[config.mk]
export PLATFORM = ihp-sg13g2
export DESIGN_NAME = pc_fetch_ctrl
export DESIGN_NICKNAME = d
export VERILOG_FILES = /design/src/rtl/rv32_pkg.sv /design/src/rtl/pc_fetch_ctrl.sv
export SDC_FILE = /design/constraint.sdc
export NUM_CORES = 1
export LEC_CHECK = 0
export BUFFER_PORTS_ARGS = -buffer_cell sg13g2_buf_4
export CORE_ASPECT_RATIO = 0.5
export CORE_UTILIZATION = 55
export CTS_BUF_LIST = sg13g2_buf_4 sg13g2_buf_8
export CTS_CLUSTER_DIAMETER = 200
export DETAILED_ROUTE_END_ITERATION = 10
export GPL_ROUTABILITY_DRIVEN = 0
export PLACE_DENSITY = 0.88
export SYNTH_ARGS = -nofsm -noshare
export SYNTH_HDL_FRONTEND = slang
export SYNTH_SLANG_ARGS = --single-unit
[constraint.sdc]
create_clock -name clk -period 1.65 [get_ports clk]
set_input_delay 0.0825 -clock clk [delete_from_list [all_inputs] [get_ports clk]]
set_output_delay 0.0825 -clock clk [all_outputs]
set_load 0.1 [all_outputs]
[src/rtl/rv32_pkg.sv]
// rv32_pkg: shared definitions for the rv32 IF stage.
//   - Fetch-controller state encoding (PCF_BOOT / PCF_REQ / PCF_HOLD).
//   - Default address width and reset vector used by pc_fetch_ctrl.
// No ports; imported with `import rv32_pkg::*;`.
package rv32_pkg;

  localparam int unsigned XLEN_DEFAULT         = 32;
  localparam logic [31:0] RESET_VECTOR_DEFAULT = 32'h0000_0000;

  // Fetch controller states (two bits, legacy-compatible constants).
  localparam logic [1:0] PCF_BOOT = 2'd0;  // one idle cycle after reset
  localparam logic [1:0] PCF_REQ  = 2'd1;  // request presented to imem
  localparam logic [1:0] PCF_HOLD = 2'd2;  // no request (hazard stall)

endpackage

[src/rtl/pc_fetch_ctrl.sv]
// pc_fetch_ctrl: fetch program-counter controller for the rv32 IF stage.
//
// Owns the architectural fetch PC and presents it to instruction memory over a
// valid/ready handshake. Honours hazard stalls, absorbs EX redirects (also
// while a request waits for ready), and marks accepted fetches that a
// redirect has made wrong-path.
//
// Parameters:
//   XLEN         address / PC width
//   RESET_VECTOR PC after reset (aligned to ILEN_BYTES)
//   ILEN_BYTES   sequential step in bytes (power of two)
//
// Ports:
//   clk, rst            clock, synchronous active-high reset
//   stall               hazard hold, blocks issue of a new request
//   redir_valid/target  one-cycle redirect strobe and destination
//   imem_req_valid/ready, imem_addr   fetch request handshake
//   pc, pc_nxt          registered fetch PC and pc + ILEN_BYTES
//   fetch_fire          request accepted this cycle
//   fetch_kill          accepted fetch is wrong-path
//   misalign_err        sticky misaligned-redirect flag
//
// Build option: define PC_ALIGN_CHECK_EN to reject misaligned redirects and
// report them on misalign_err; otherwise redirect targets are silently
// aligned down and misalign_err is tied low.
module pc_fetch_ctrl
  import rv32_pkg::*;
#(
  parameter int unsigned     XLEN         = XLEN_DEFAULT,
  parameter logic [XLEN-1:0] RESET_VECTOR = XLEN'(RESET_VECTOR_DEFAULT),
  parameter int unsigned     ILEN_BYTES   = 4
) (
  input  logic            clk,
  input  logic            rst,
  input  logic            stall,
  input  logic            redir_valid,
  input  logic [XLEN-1:0] redir_target,
  output logic            imem_req_valid,
  input  logic            imem_req_ready,
  output logic [XLEN-1:0] imem_addr,
  output logic [XLEN-1:0] pc,
  output logic [XLEN-1:0] pc_nxt,
  output logic            fetch_fire,
  output logic            fetch_kill,
  output logic            misalign_err
);

  localparam logic [XLEN-1:0] LOW_MASK = XLEN'(ILEN_BYTES - 1);
  localparam logic [XLEN-1:0] STEP     = XLEN'(ILEN_BYTES);

  logic [1:0]      r_state, w_state_next;
  logic [XLEN-1:0] r_pc, w_pc_next;
  logic            r_pend, w_pend_next;
  logic [XLEN-1:0] r_pend_target, w_pend_target_next;

  // Redirect as seen by the rest of the logic: w_redir_ok says whether it is
  // applied at all, w_redir_tgt is the (aligned) address to use.
  logic            w_redir_ok;
  logic [XLEN-1:0] w_redir_tgt;

`ifdef PC_ALIGN_CHECK_EN
  logic w_misaligned;
  logic r_misalign_err;

  assign w_misaligned = |(redir_target & LOW_MASK);
  assign w_redir_ok   = redir_valid & ~w_misaligned;
  assign w_redir_tgt  = redir_target;

  always_ff @(posedge clk) begin
    if (rst) begin
      r_misalign_err <= 1'b0;
    end else if (redir_valid && w_misaligned) begin
      r_misalign_err <= 1'b1;
    end
  end

  assign misalign_err = r_misalign_err;
`else
  assign w_redir_ok   = redir_valid;
  assign w_redir_tgt  = redir_target & ~LOW_MASK;
  assign misalign_err = 1'b0;
`endif

  // Valid is masked during reset so no fetch is accepted in the cycle a
  // request is abandoned.
  assign imem_req_valid = (r_state == PCF_REQ) && !rst;
  assign fetch_fire     = imem_req_valid & imem_req_ready;
  assign fetch_kill     = fetch_fire & (r_pend | w_redir_ok);
  assign imem_addr      = r_pc;
  assign pc             = r_pc;
  assign pc_nxt         = r_pc + STEP;

  always_comb begin
    w_state_next       = r_state;
    w_pc_next          = r_pc;
    w_pend_next        = r_pend;
    w_pend_target_next = r_pend_target;

    case (r_state)
      PCF_REQ: begin
        if (fetch_fire) begin
          // A redirect arriving with the fire is newer than any pending one.
          if (w_redir_ok) begin
            w_pc_next = w_redir_tgt;
          end else if (r_pend) begin
            w_pc_next = r_pend_target;
          end else begin
            w_pc_next = pc_nxt;
          end
          w_pend_next  = 1'b0;
          w_state_next = stall ? PCF_HOLD : PCF_REQ;
        end else if (w_redir_ok) begin
          // Address must stay stable until accepted; park the redirect.
          w_pend_next        = 1'b1;
          w_pend_target_next = w_redir_tgt;
        end
      end
      default: begin
        // BOOT and HOLD: nothing outstanding, so a redirect lands on pc
        // directly. An unused encoding recovers the same way.
        if (w_redir_ok) begin
          w_pc_next = w_redir_tgt;
        end
        w_state_next = stall ? PCF_HOLD : PCF_REQ;
      end
    endcase
  end

  always_ff @(posedge clk) begin
    if (rst) begin
      r_state       <= PCF_BOOT;
      r_pc          <= RESET_VECTOR;
      r_pend        <= 1'b0;
      r_pend_target <= '0;
    end else begin
      r_state       <= w_state_next;
      r_pc          <= w_pc_next;
      r_pend        <= w_pend_next;
      r_pend_target <= w_pend_target_next;
    end
  end

endmodule

# == Word level (Yosys, flattened, before mapping) ==
# Index checks and enable logic that the tools add are counted.
# totals
out_inout_bits,100
elab_cells,28
regBits,65
# op_classes
n_reduce_logical,7
add_sub_neg,1
bitwise,4
n_eq_ne,2
mux,10
# ops
op,count
$mux W32,5
$add A32 B3 Y32 const B,1
$mux W2,3
$reduce_and A2 Y1,2
$reduce_bool A2 Y1,2
$reduce_and A3 Y1,1
$and A1 B1 Y1,2
$eq A2 B1 Y1 const B,1
$mux W1,2
$ne A2 B2 Y1 const B,1
$logic_and A1 B1 Y1,1
$logic_not A1 Y1,1
$not A1 Y1,1
$or A1 B1 Y1,1

# == Depth between registers and ports, before layout ==
# Gate-level depths: netlist (run 1).
# depth
depth_word,5
mapped_depth,8
mapped_depth_nobuf,5

# == Worst setup path before layout (run 1) ==
# OpenSTA, ideal clock, no wires.
# synth_timing
path_type,reg2reg
startpoint,reg r_pc[3] (netlist: imem_addr[3])
endpoint,reg r_pc[21] (netlist: imem_addr[21])
arrival_time_ns,2.174
required_time_ns,1.526
n_path_buf,2
synth_period_minus_slack_ns,2.298
setup_ns,0.124
stages_incl_launch_ff,8
setup_slack_ns,-0.648
cell_sequence,dfrbpq_1 buf_8 nand4_1 buf_2 or4_2 nor3_1 xnor2_1 a21o_1
# synth_between
elab_chain_len,5
# synth_lines
item,line,text
"start, declared",pc_fetch_ctrl.sv:52,"logic [XLEN-1:0] r_pc, w_pc_next;"
"start signal, assigned",pc_fetch_ctrl.sv:137,r_pc <= w_pc_next;
$add A32 B3 Y32,pc_fetch_ctrl.sv:91,assign pc_nxt = r_pc + STEP;
via pc_nxt[21],pc_fetch_ctrl.sv:42,"output logic [XLEN-1:0] pc_nxt,"
$mux W32,pc_fetch_ctrl.sv:105,end else if (r_pend) begin
$mux W32,pc_fetch_ctrl.sv:103,if (w_redir_ok) begin
$mux W32,pc_fetch_ctrl.sv:101,if (fetch_fire) begin
$mux W32,pc_fetch_ctrl.sv:99,case (r_state)
# The timed path passes the listed nets, and every way through them passes these cells. The select of a mux whose other input is x is not followed.
# A chain may end at the register's enable or synchronous reset.

# == Final worst setup path (run 1) ==
# layout_timing
startpoint,reg r_pc[5] (netlist: imem_addr[5])
endpoint,out pc_nxt[21]
# layout_between
elab_chain_len,1
# layout_lines
item,line
$add A32 B3 Y32,pc_fetch_ctrl.sv:91
"end, declared",pc_fetch_ctrl.sv:42
# Every way passes these cells.

==> summary.md, run 1 <==
| Metric | Value |
|---|---|
| Vias in the first global route | 4,777 |
| Post-Route WL | 22.7 mm |
| Max-fanout violation count | 1 |
| CTS tree | built |
| Tapcells | 0 |
| Clock Power Share | 0.265 |
| Syn Inst Count | between 500 and 600 |
| Post-DP HPWL | 17.0 mm |
| Avg Inst Size Synth | 13.7 sq um |
| Slew Limit Fails | 0 |
| Area of the multi-input gates | approximately 4000 sq um |
| Worst-path cell chain | nand4_1 -> buf_4 -> buf_1 -> buf_2 -> or4_2 -> nor3_2 -> xnor2_1 -> buf_8 |
| Remaining Overflow, GRT | 0 |
| Diode count | 0 |
| Max Cap Violations | 0 |
| Status | finished with violations |
| H-tree depth | 4 |
| Most frequent cells in the layout | buf_4, nand2_1, buf_1 |
| First-pass GRT wire length | ~33 mm |
| Port Buffers | 127 |
| Placement Rows | 21 |
| Reg area | 3130 sq um |
| Delay-heaviest family, CP | simple AND/OR/NAND/NOR gates |
| Worst-path fanout max | 3 |
| Filler Cell Count | 520 |
| Internal power | approximately 3.3 mW |
| Mapped Area | 7850 sq um |
| Clock root buffer master | buf_8 |
| Post-route core utilization | 0.825 |
| F_max | approximately 620 MHz |
| GR Util All Layers | 0.121 |
| Clock Path Buffers | 2 |
| P&R area growth vs syn | 40.5% |
| Fin crit share | 0.971 |
| Peak supply drop | 4.46 mV |
| P_sw | about 1.4 mW |
| Setup CP Type | reg -> out |
| DIE AREA | around 24,000 sq um |
| Vias per inst | 5.97 |
| Yosys top cell by area | dfrbpq_1 |
| CP required | ~1.6 ns |
| Clock sinks | 63 |
| Relative slew margins | 0.782 |
| Hold crit path type | in -> reg |
| Worst Tran Pin Value | 0.548 ns |
| Core area | about 13,000 sq um |
| Die Y | about 120 microns |
| Worst Skew | 0.00627 ns |
| Leak | roughly 240 nW |
| Fin area | 11,000 sq um |
| Maximum cell stage delay along the critical path | 0.27 ns |
| Final Hold Fails | 0 |
| DRT iter0 DRCs | 353 |
| Final setup vio count | 0 |
| Clk Latency, worst-skew pair | around 0.23 ns |
| CTS Buf Count | 17 |
| Initial antenna violation count | 0 |
| Worst slack at placement | 0.0909 ns |
| Clock-pin slew on the worst setup and hold paths | 0.03 ns |
| Critical Path Sink Type | output port |
| Min Tclk post-route | 1.60 ns |
| CP startpoint kind | register |
| I/O Pins | 137 |
| Share of cells above drive strength 1 | 0.241 |
| Final Non-Filler Cells | 822 |
| DRC viols | 0 |
| Worst Setup Slack, final | approximately 0.048 ns |
| Antenna-violating nets left | 0 |
| CP Buf/Inv Count | 4 |
| Synth top area cells | dfrbpq_1, nand2_1, buf_1 |
| Failing checks | max-fanout violations |
| Power Dens Cells | 430 nW/um^2 |
| Tot Pwr | between 4 and 5 mW |
| Seq cells post-synth | 63 |
| Seq/Total Area, Yosys | 0.393 |
| R2R Setup Slk | between 0.1 and 0.15 ns |
| Synth warnings | 1 |
| Final #Nets | 846 |
| Worst path arrival time | 1.52 ns |
| Unrepaired setup endpoints after global routing | true |
| Vias | slightly below 5k |
| Largest net degree at the start of global routing | 17 |
| Netlist cell types | 31 |
| Switching share of power | 0.306 |
| Hold_ws | between 0.02 and 0.03 ns |
| Part of the power in combinational logic | 0.264 |
| Most common cell after layout, fill and taps aside | buf_4 |
| Initial Utilization | 0.587 |
| Placed cells | 755 |
| Setup_tns | 0 ns |
| Critical-path top delay cell | or4_2 |
| First-pass detailed-route iteration total | 5 |
| Die X | 204 microns |
| DR WL/cell | 27.6 microns |
| Cell Area, Placed | 10,100 sq um |
| Post-synth top area share | 0.393 |
| Sequential share of power | 0.471 |
-- worst reg2reg max path, stage delays in order, from the launching register on --
cell and delay (ns):
dfrbpq_1 0.20, nand3b_1 0.26, nor4_1 0.51, nand3_1 0.20, mux2_1 0.16, nand3_1 0.04
-- kinds of logic after synthesis --
logic type | Yosys count | synth area share
other | 2 | 0.00185
AND/OR/NAND/NOR | 217 | 0.243
XOR/XNOR | 29 | 0.0536
multiplexers | 14 | 0.0324
flip-flops | 63 | 0.393
AO/OA/AOI/OAI | 141 | 0.171
buffers and inverters | 109 | 0.106
-- per-layer routing --
layer   track usage  routed length (microns)  vias to the layer above
Metal3        0.207                    10700                      265
Metal4      0.00473                     1330                       14
Metal5     0.000714                      113                        -
Metal2        0.280                    10600                     2255
Metal1            -                        -                     2376
-- timing repair --
item,4_1_cts,5_1_grt
pin swaps,3,11
resized for setup,6,18
setup endpoints to repair,18,21
setup buffers,3,30
hold endpoints to repair,1,1
hold buffers,1,1
-- power by group through the flow --
stage | logic [mW] | clock network [mW] | registers (mW)
after floorplan | 0.694 | 0 | 2.42
after global placement | 1.18 | 0 | 2.25
after detailed placement | 1.20 | 0 | 2.25
after CTS | 1.21 | 1.26 | 2.24
after global routing | 1.31 | 1.33 | 2.24
final | 1.25 | 1.26 | 2.23
-- cells in the mapped netlist --
| cell | instances |
|---|---|
| a21o_1 | 5 |
| a21oi_1 | 67 |
| a221oi_1 | 7 |
| a22oi_1 | 2 |
| and2_1 | 11 |
| and3_1 | 8 |
| and4_1 | 6 |
| buf_1 | 84 |
| buf_2 | 3 |
| buf_8 | 4 |
| dfrbpq_1 | 63 |
| inv_1 | 18 |
| mux2_1 | 14 |
| nand2_1 | 98 |
| nand2b_1 | 3 |
| nand3_1 | 23 |
| nand3b_1 | 5 |
| nand4_1 | 12 |
| nor2_1 | 20 |
| nor2b_1 | 5 |
| nor3_1 | 13 |
| nor4_1 | 7 |
| nor4_2 | 1 |
| o21ai_1 | 60 |
| or2_1 | 1 |
| or4_1 | 2 |
| or4_2 | 2 |
| tiehi | 1 |
| tielo | 1 |
| xnor2_1 | 23 |
| xor2_1 | 6 |
-- flip-flops by register name, indices dropped and copies added (netlist names) --
register,count
imem_addr,30
r_pend,1
r_pend_target,30
r_state,2
-- path summary, 6_finish.rpt --
| kind | startpoint | to | depth (start not counted) |
|---|---|---|---|
| setup / recovery | imem_addr[5] | pc_nxt[21] | 8 |
| setup reg to reg | r_state[0] | imem_addr[20] | 5 |
| hold / removal | redir_target[26] | r_pend_target[26] | 3 |
| hold reg to reg | r_pend_target[7] | r_pend_target[7] | 2 |
-- layout make-up --
type	instances	share of cell area
inverters	18	0.00888
clock buffers	17	0.0363
clock inverters	15	0.00740
tie cells	70	0.0461
multi-input cells	401	0.362
repair buffers	238	0.256
flip-flops and latches	63	0.284
(Power assumes the default switching activity.)
==> inputs of run 2 (changes only) <==
--- a/config.mk
+++ b/config.mk
@@ -12,7 +12,7 @@
 export CTS_CLUSTER_DIAMETER = 200
 export DETAILED_ROUTE_END_ITERATION = 10
 export GPL_ROUTABILITY_DRIVEN = 0
-export PLACE_DENSITY = 0.88
+export PLACE_DENSITY = 0.84
 export SYNTH_ARGS = -nofsm -noshare
 export SYNTH_HDL_FRONTEND = slang
 export SYNTH_SLANG_ARGS = --single-unit
==> run 2 against run 1 <==
Net effect:
- final area unchanged
- highest routed layer unchanged
- worst hold slack worse by 0.0038 ns
- power shrank 0.27%
- the flow still finishes with violations (max-fanout violations)
- largest cell class unchanged
- worst setup slack lost 0.0093 ns
- sequential share of layout area is the same
- sequential power about the same
- first-iteration DRC count fell by 19%
- clock power about the same
==> summary.md, run 2 (synthesis gave the netlist of run 1 again) <==
| Metric | Value |
|---|---|
| Slew Limit Fails | 0 |
| Setup CP Type | reg -> out |
| CTS tree | built |
| Final Hold Fails | 0 |
| Vias in the first global route | 4,625 |
| Metal2 wire length | 10.6 mm |
| Max Cap Violations | 0 |
| Worst r2r src | imem_addr[5] |
| Relative slew margins | 0.881 |
| Worst-path cell chain | nand4_1 -> buf_4 -> nor4_2 -> buf_2 -> buf_2 -> nand4_1 -> buf_2 -> xnor2_1 -> buf_8 |
| Post-route core utilization | 0.825 |
| DRC viols | 0 |
| Core area | around 13,000 sq um |
| R2R Setup Slk | between 0.2 and 0.25 ns |
| Clock root buffer master | buf_8 |
| Delay-heaviest family, CP | buffers and inverters |
| Vias per inst | 5.74 |
| Post-Route WL | 21.3 mm |
| Min Tclk post-route | 1.61 ns |
| Worst-path fanout max | 5 |
| Antenna-violating nets left | 0 |
| Clk Latency, worst-skew pair | 0.23 ns |
| Worst Skew | 0.00894 ns |
| Metal4 Wirelength | 1.06 mm |
| Most common cell after layout, fill and taps aside | buf_4 |
| Worst Tran Pin Value | 0.300 ns |
| DRT iter0 DRCs | approximately 290 |
| Die X | 204 microns |
| Remaining Overflow, GRT | 0 |
| Final setup vio count | 0 |
| Max-fanout violation count | 1 |
| Hold Crit Depth | 3 |
| Clock Path Buffers | 2 |
| Setup_tns | 0 ns |
| Share of cells above drive strength 1 | 0.250 |
| Routed wl Metal3 | approximately 9.6 mm |
| Unrepaired setup endpoints after global routing | true |
| Placement Rows | 21 |
| Maximum cell stage delay along the critical path | 0.21 ns |
| Cell mode on critical path | buf_2 |
| Power Dens Cells | approximately 430 nW/um^2 |
| I/O Pins | 137 |
| Hold Path Sink | r_pend_target[26] |
| Leak | roughly 230 nW |
| Fin area | 11,000 sq um |
| Cell Area, Placed | 10,100 sq um |
| Most frequent cells in the layout | buf_4, nand2_1, buf_1 |
| CP required | 1.57 ns |
| Capturing point of the worst reg2reg path | imem_addr[23] |
| F_max | 620 MHz |
| Initial Utilization | 0.587 |
| Clock sinks | 63 |
| DIE AREA | between 20,000 and 25,000 sq um |
| Failing checks | max-fanout violations |
| Fin crit share | 0.977 |
| Initial antenna violation count | 0 |
| Hold crit path type | in -> reg |
| H-tree depth | 4 |
| CTS Buf Count | 17 |
| First-pass GRT wire length | 32.2 mm |
| Critical-path top delay cell | dfrbpq_2 |
| Clock-pin slew on the worst setup and hold paths | 0.03 ns |
| DR WL/cell | 26.2 microns |
| Worst slack at placement | approximately 0.15 ns |
| P&R area growth vs syn | 40.5% |
| Final #Nets | 840 |
| Vias | about 4.7k |
| Critical Path Sink Type | output port |
| Worst path arrival time | 1.53 ns |
| Die Y | between 100 and 150 microns |
| First-pass detailed-route iteration total | 5 |
| CP Buf/Inv Count | 5 |
| Diode count | 0 |
| Port Buffers | 127 |
| Tapcells | 0 |
| Reg2reg path depth | 9 |
| CP startpoint kind | register |
| Status | finished with violations |
| Peak supply drop | 4.31 mV |
| Post-DP HPWL | 16.4 mm |
| Largest net degree at the start of global routing | 17 |
| Tot Pwr | about 4.7 mW |
| GR Util All Layers | 0.116 |
| Worst Setup Slack, final | 0.0382 ns |
| Hold path startpoint | redir_target[26] |
## run 2: cell types whose count changed in the layout (fill, tap and decap cells not counted), sizes merged
| cell | change |
|---|---|
| dlygate4sd3 | +1 |
| buf | -7 |
| inv | -1 |
## run 2: cell type report
cell class / instances / area (sq um)
multi-input combinational: 401 / 3990
inverter: 18 / 98.0
clock buffer: 17 / 401
fill: 539 / 2340
sequential: 63 / 3130
tie: 70 / 508
clock inverter: 14 / 76.2
timing repair buffer: 232 / 2830
## run 2: report_power, final
| part | internal [mW] | switching, mW |
|---|---|---|
| clock network | 0.774 | 0.482 |
| registers | 2.18 | 0.0603 |
| logic | 0.339 | 0.896 |
## run 2: metal layers
layer   global-route usage  part of all wire  vias to the layer above
Metal1                   -                 -                     2378
Metal2               0.288              0.50                     2097
Metal3               0.190              0.45                      196
Metal4                   0             0.050                        6
Metal5                   0            0.0021                        -
## run 2: worst max path at each step
stage	from	end	slack [ns]	cells after the start
after floorplan	imem_addr[3]	imem_addr[21]	-0.42	7
after global placement	imem_addr[4]	pc_nxt[24]	0.16	5
after detailed placement	imem_addr[10]	pc_nxt[31]	0.15	6
after CTS	imem_addr[5]	pc_nxt[21]	0.002	7
after global routing	imem_addr[5]	pc_nxt[24]	-0.05	9
final	imem_addr[5]	pc_nxt[24]	0.04	9
## run 2: worst reg2reg max path: stages (launching register included)
cell	delay, ns
dfrbpq_2	0.21
nand4_1	0.13
buf_4	0.12
nor4_2	0.11
buf_2	0.15
buf_8	0.10
nand3_1	0.11
buf_1	0.11
nor4_1	0.15
or4_1	0.13
## run 2: metrics by stage
step / cells / hold WS [ns]
floorplan: 643 / 0.183
CTS: 792 / 0.00118
detailed placement: 751 / 0.254
global route: 815 / 0.00532
global placement: 751 / 0.251
finish: 815 / 0.0256
## run 2: repair_timing
action	CTS	global route
hold buffers	0	3
setup buffers	10	20
hold endpoints to repair	0	3
endpoints found under the setup margin	17	21
pin swaps	5	15
resized for setup	7	23
gates cloned	0	0
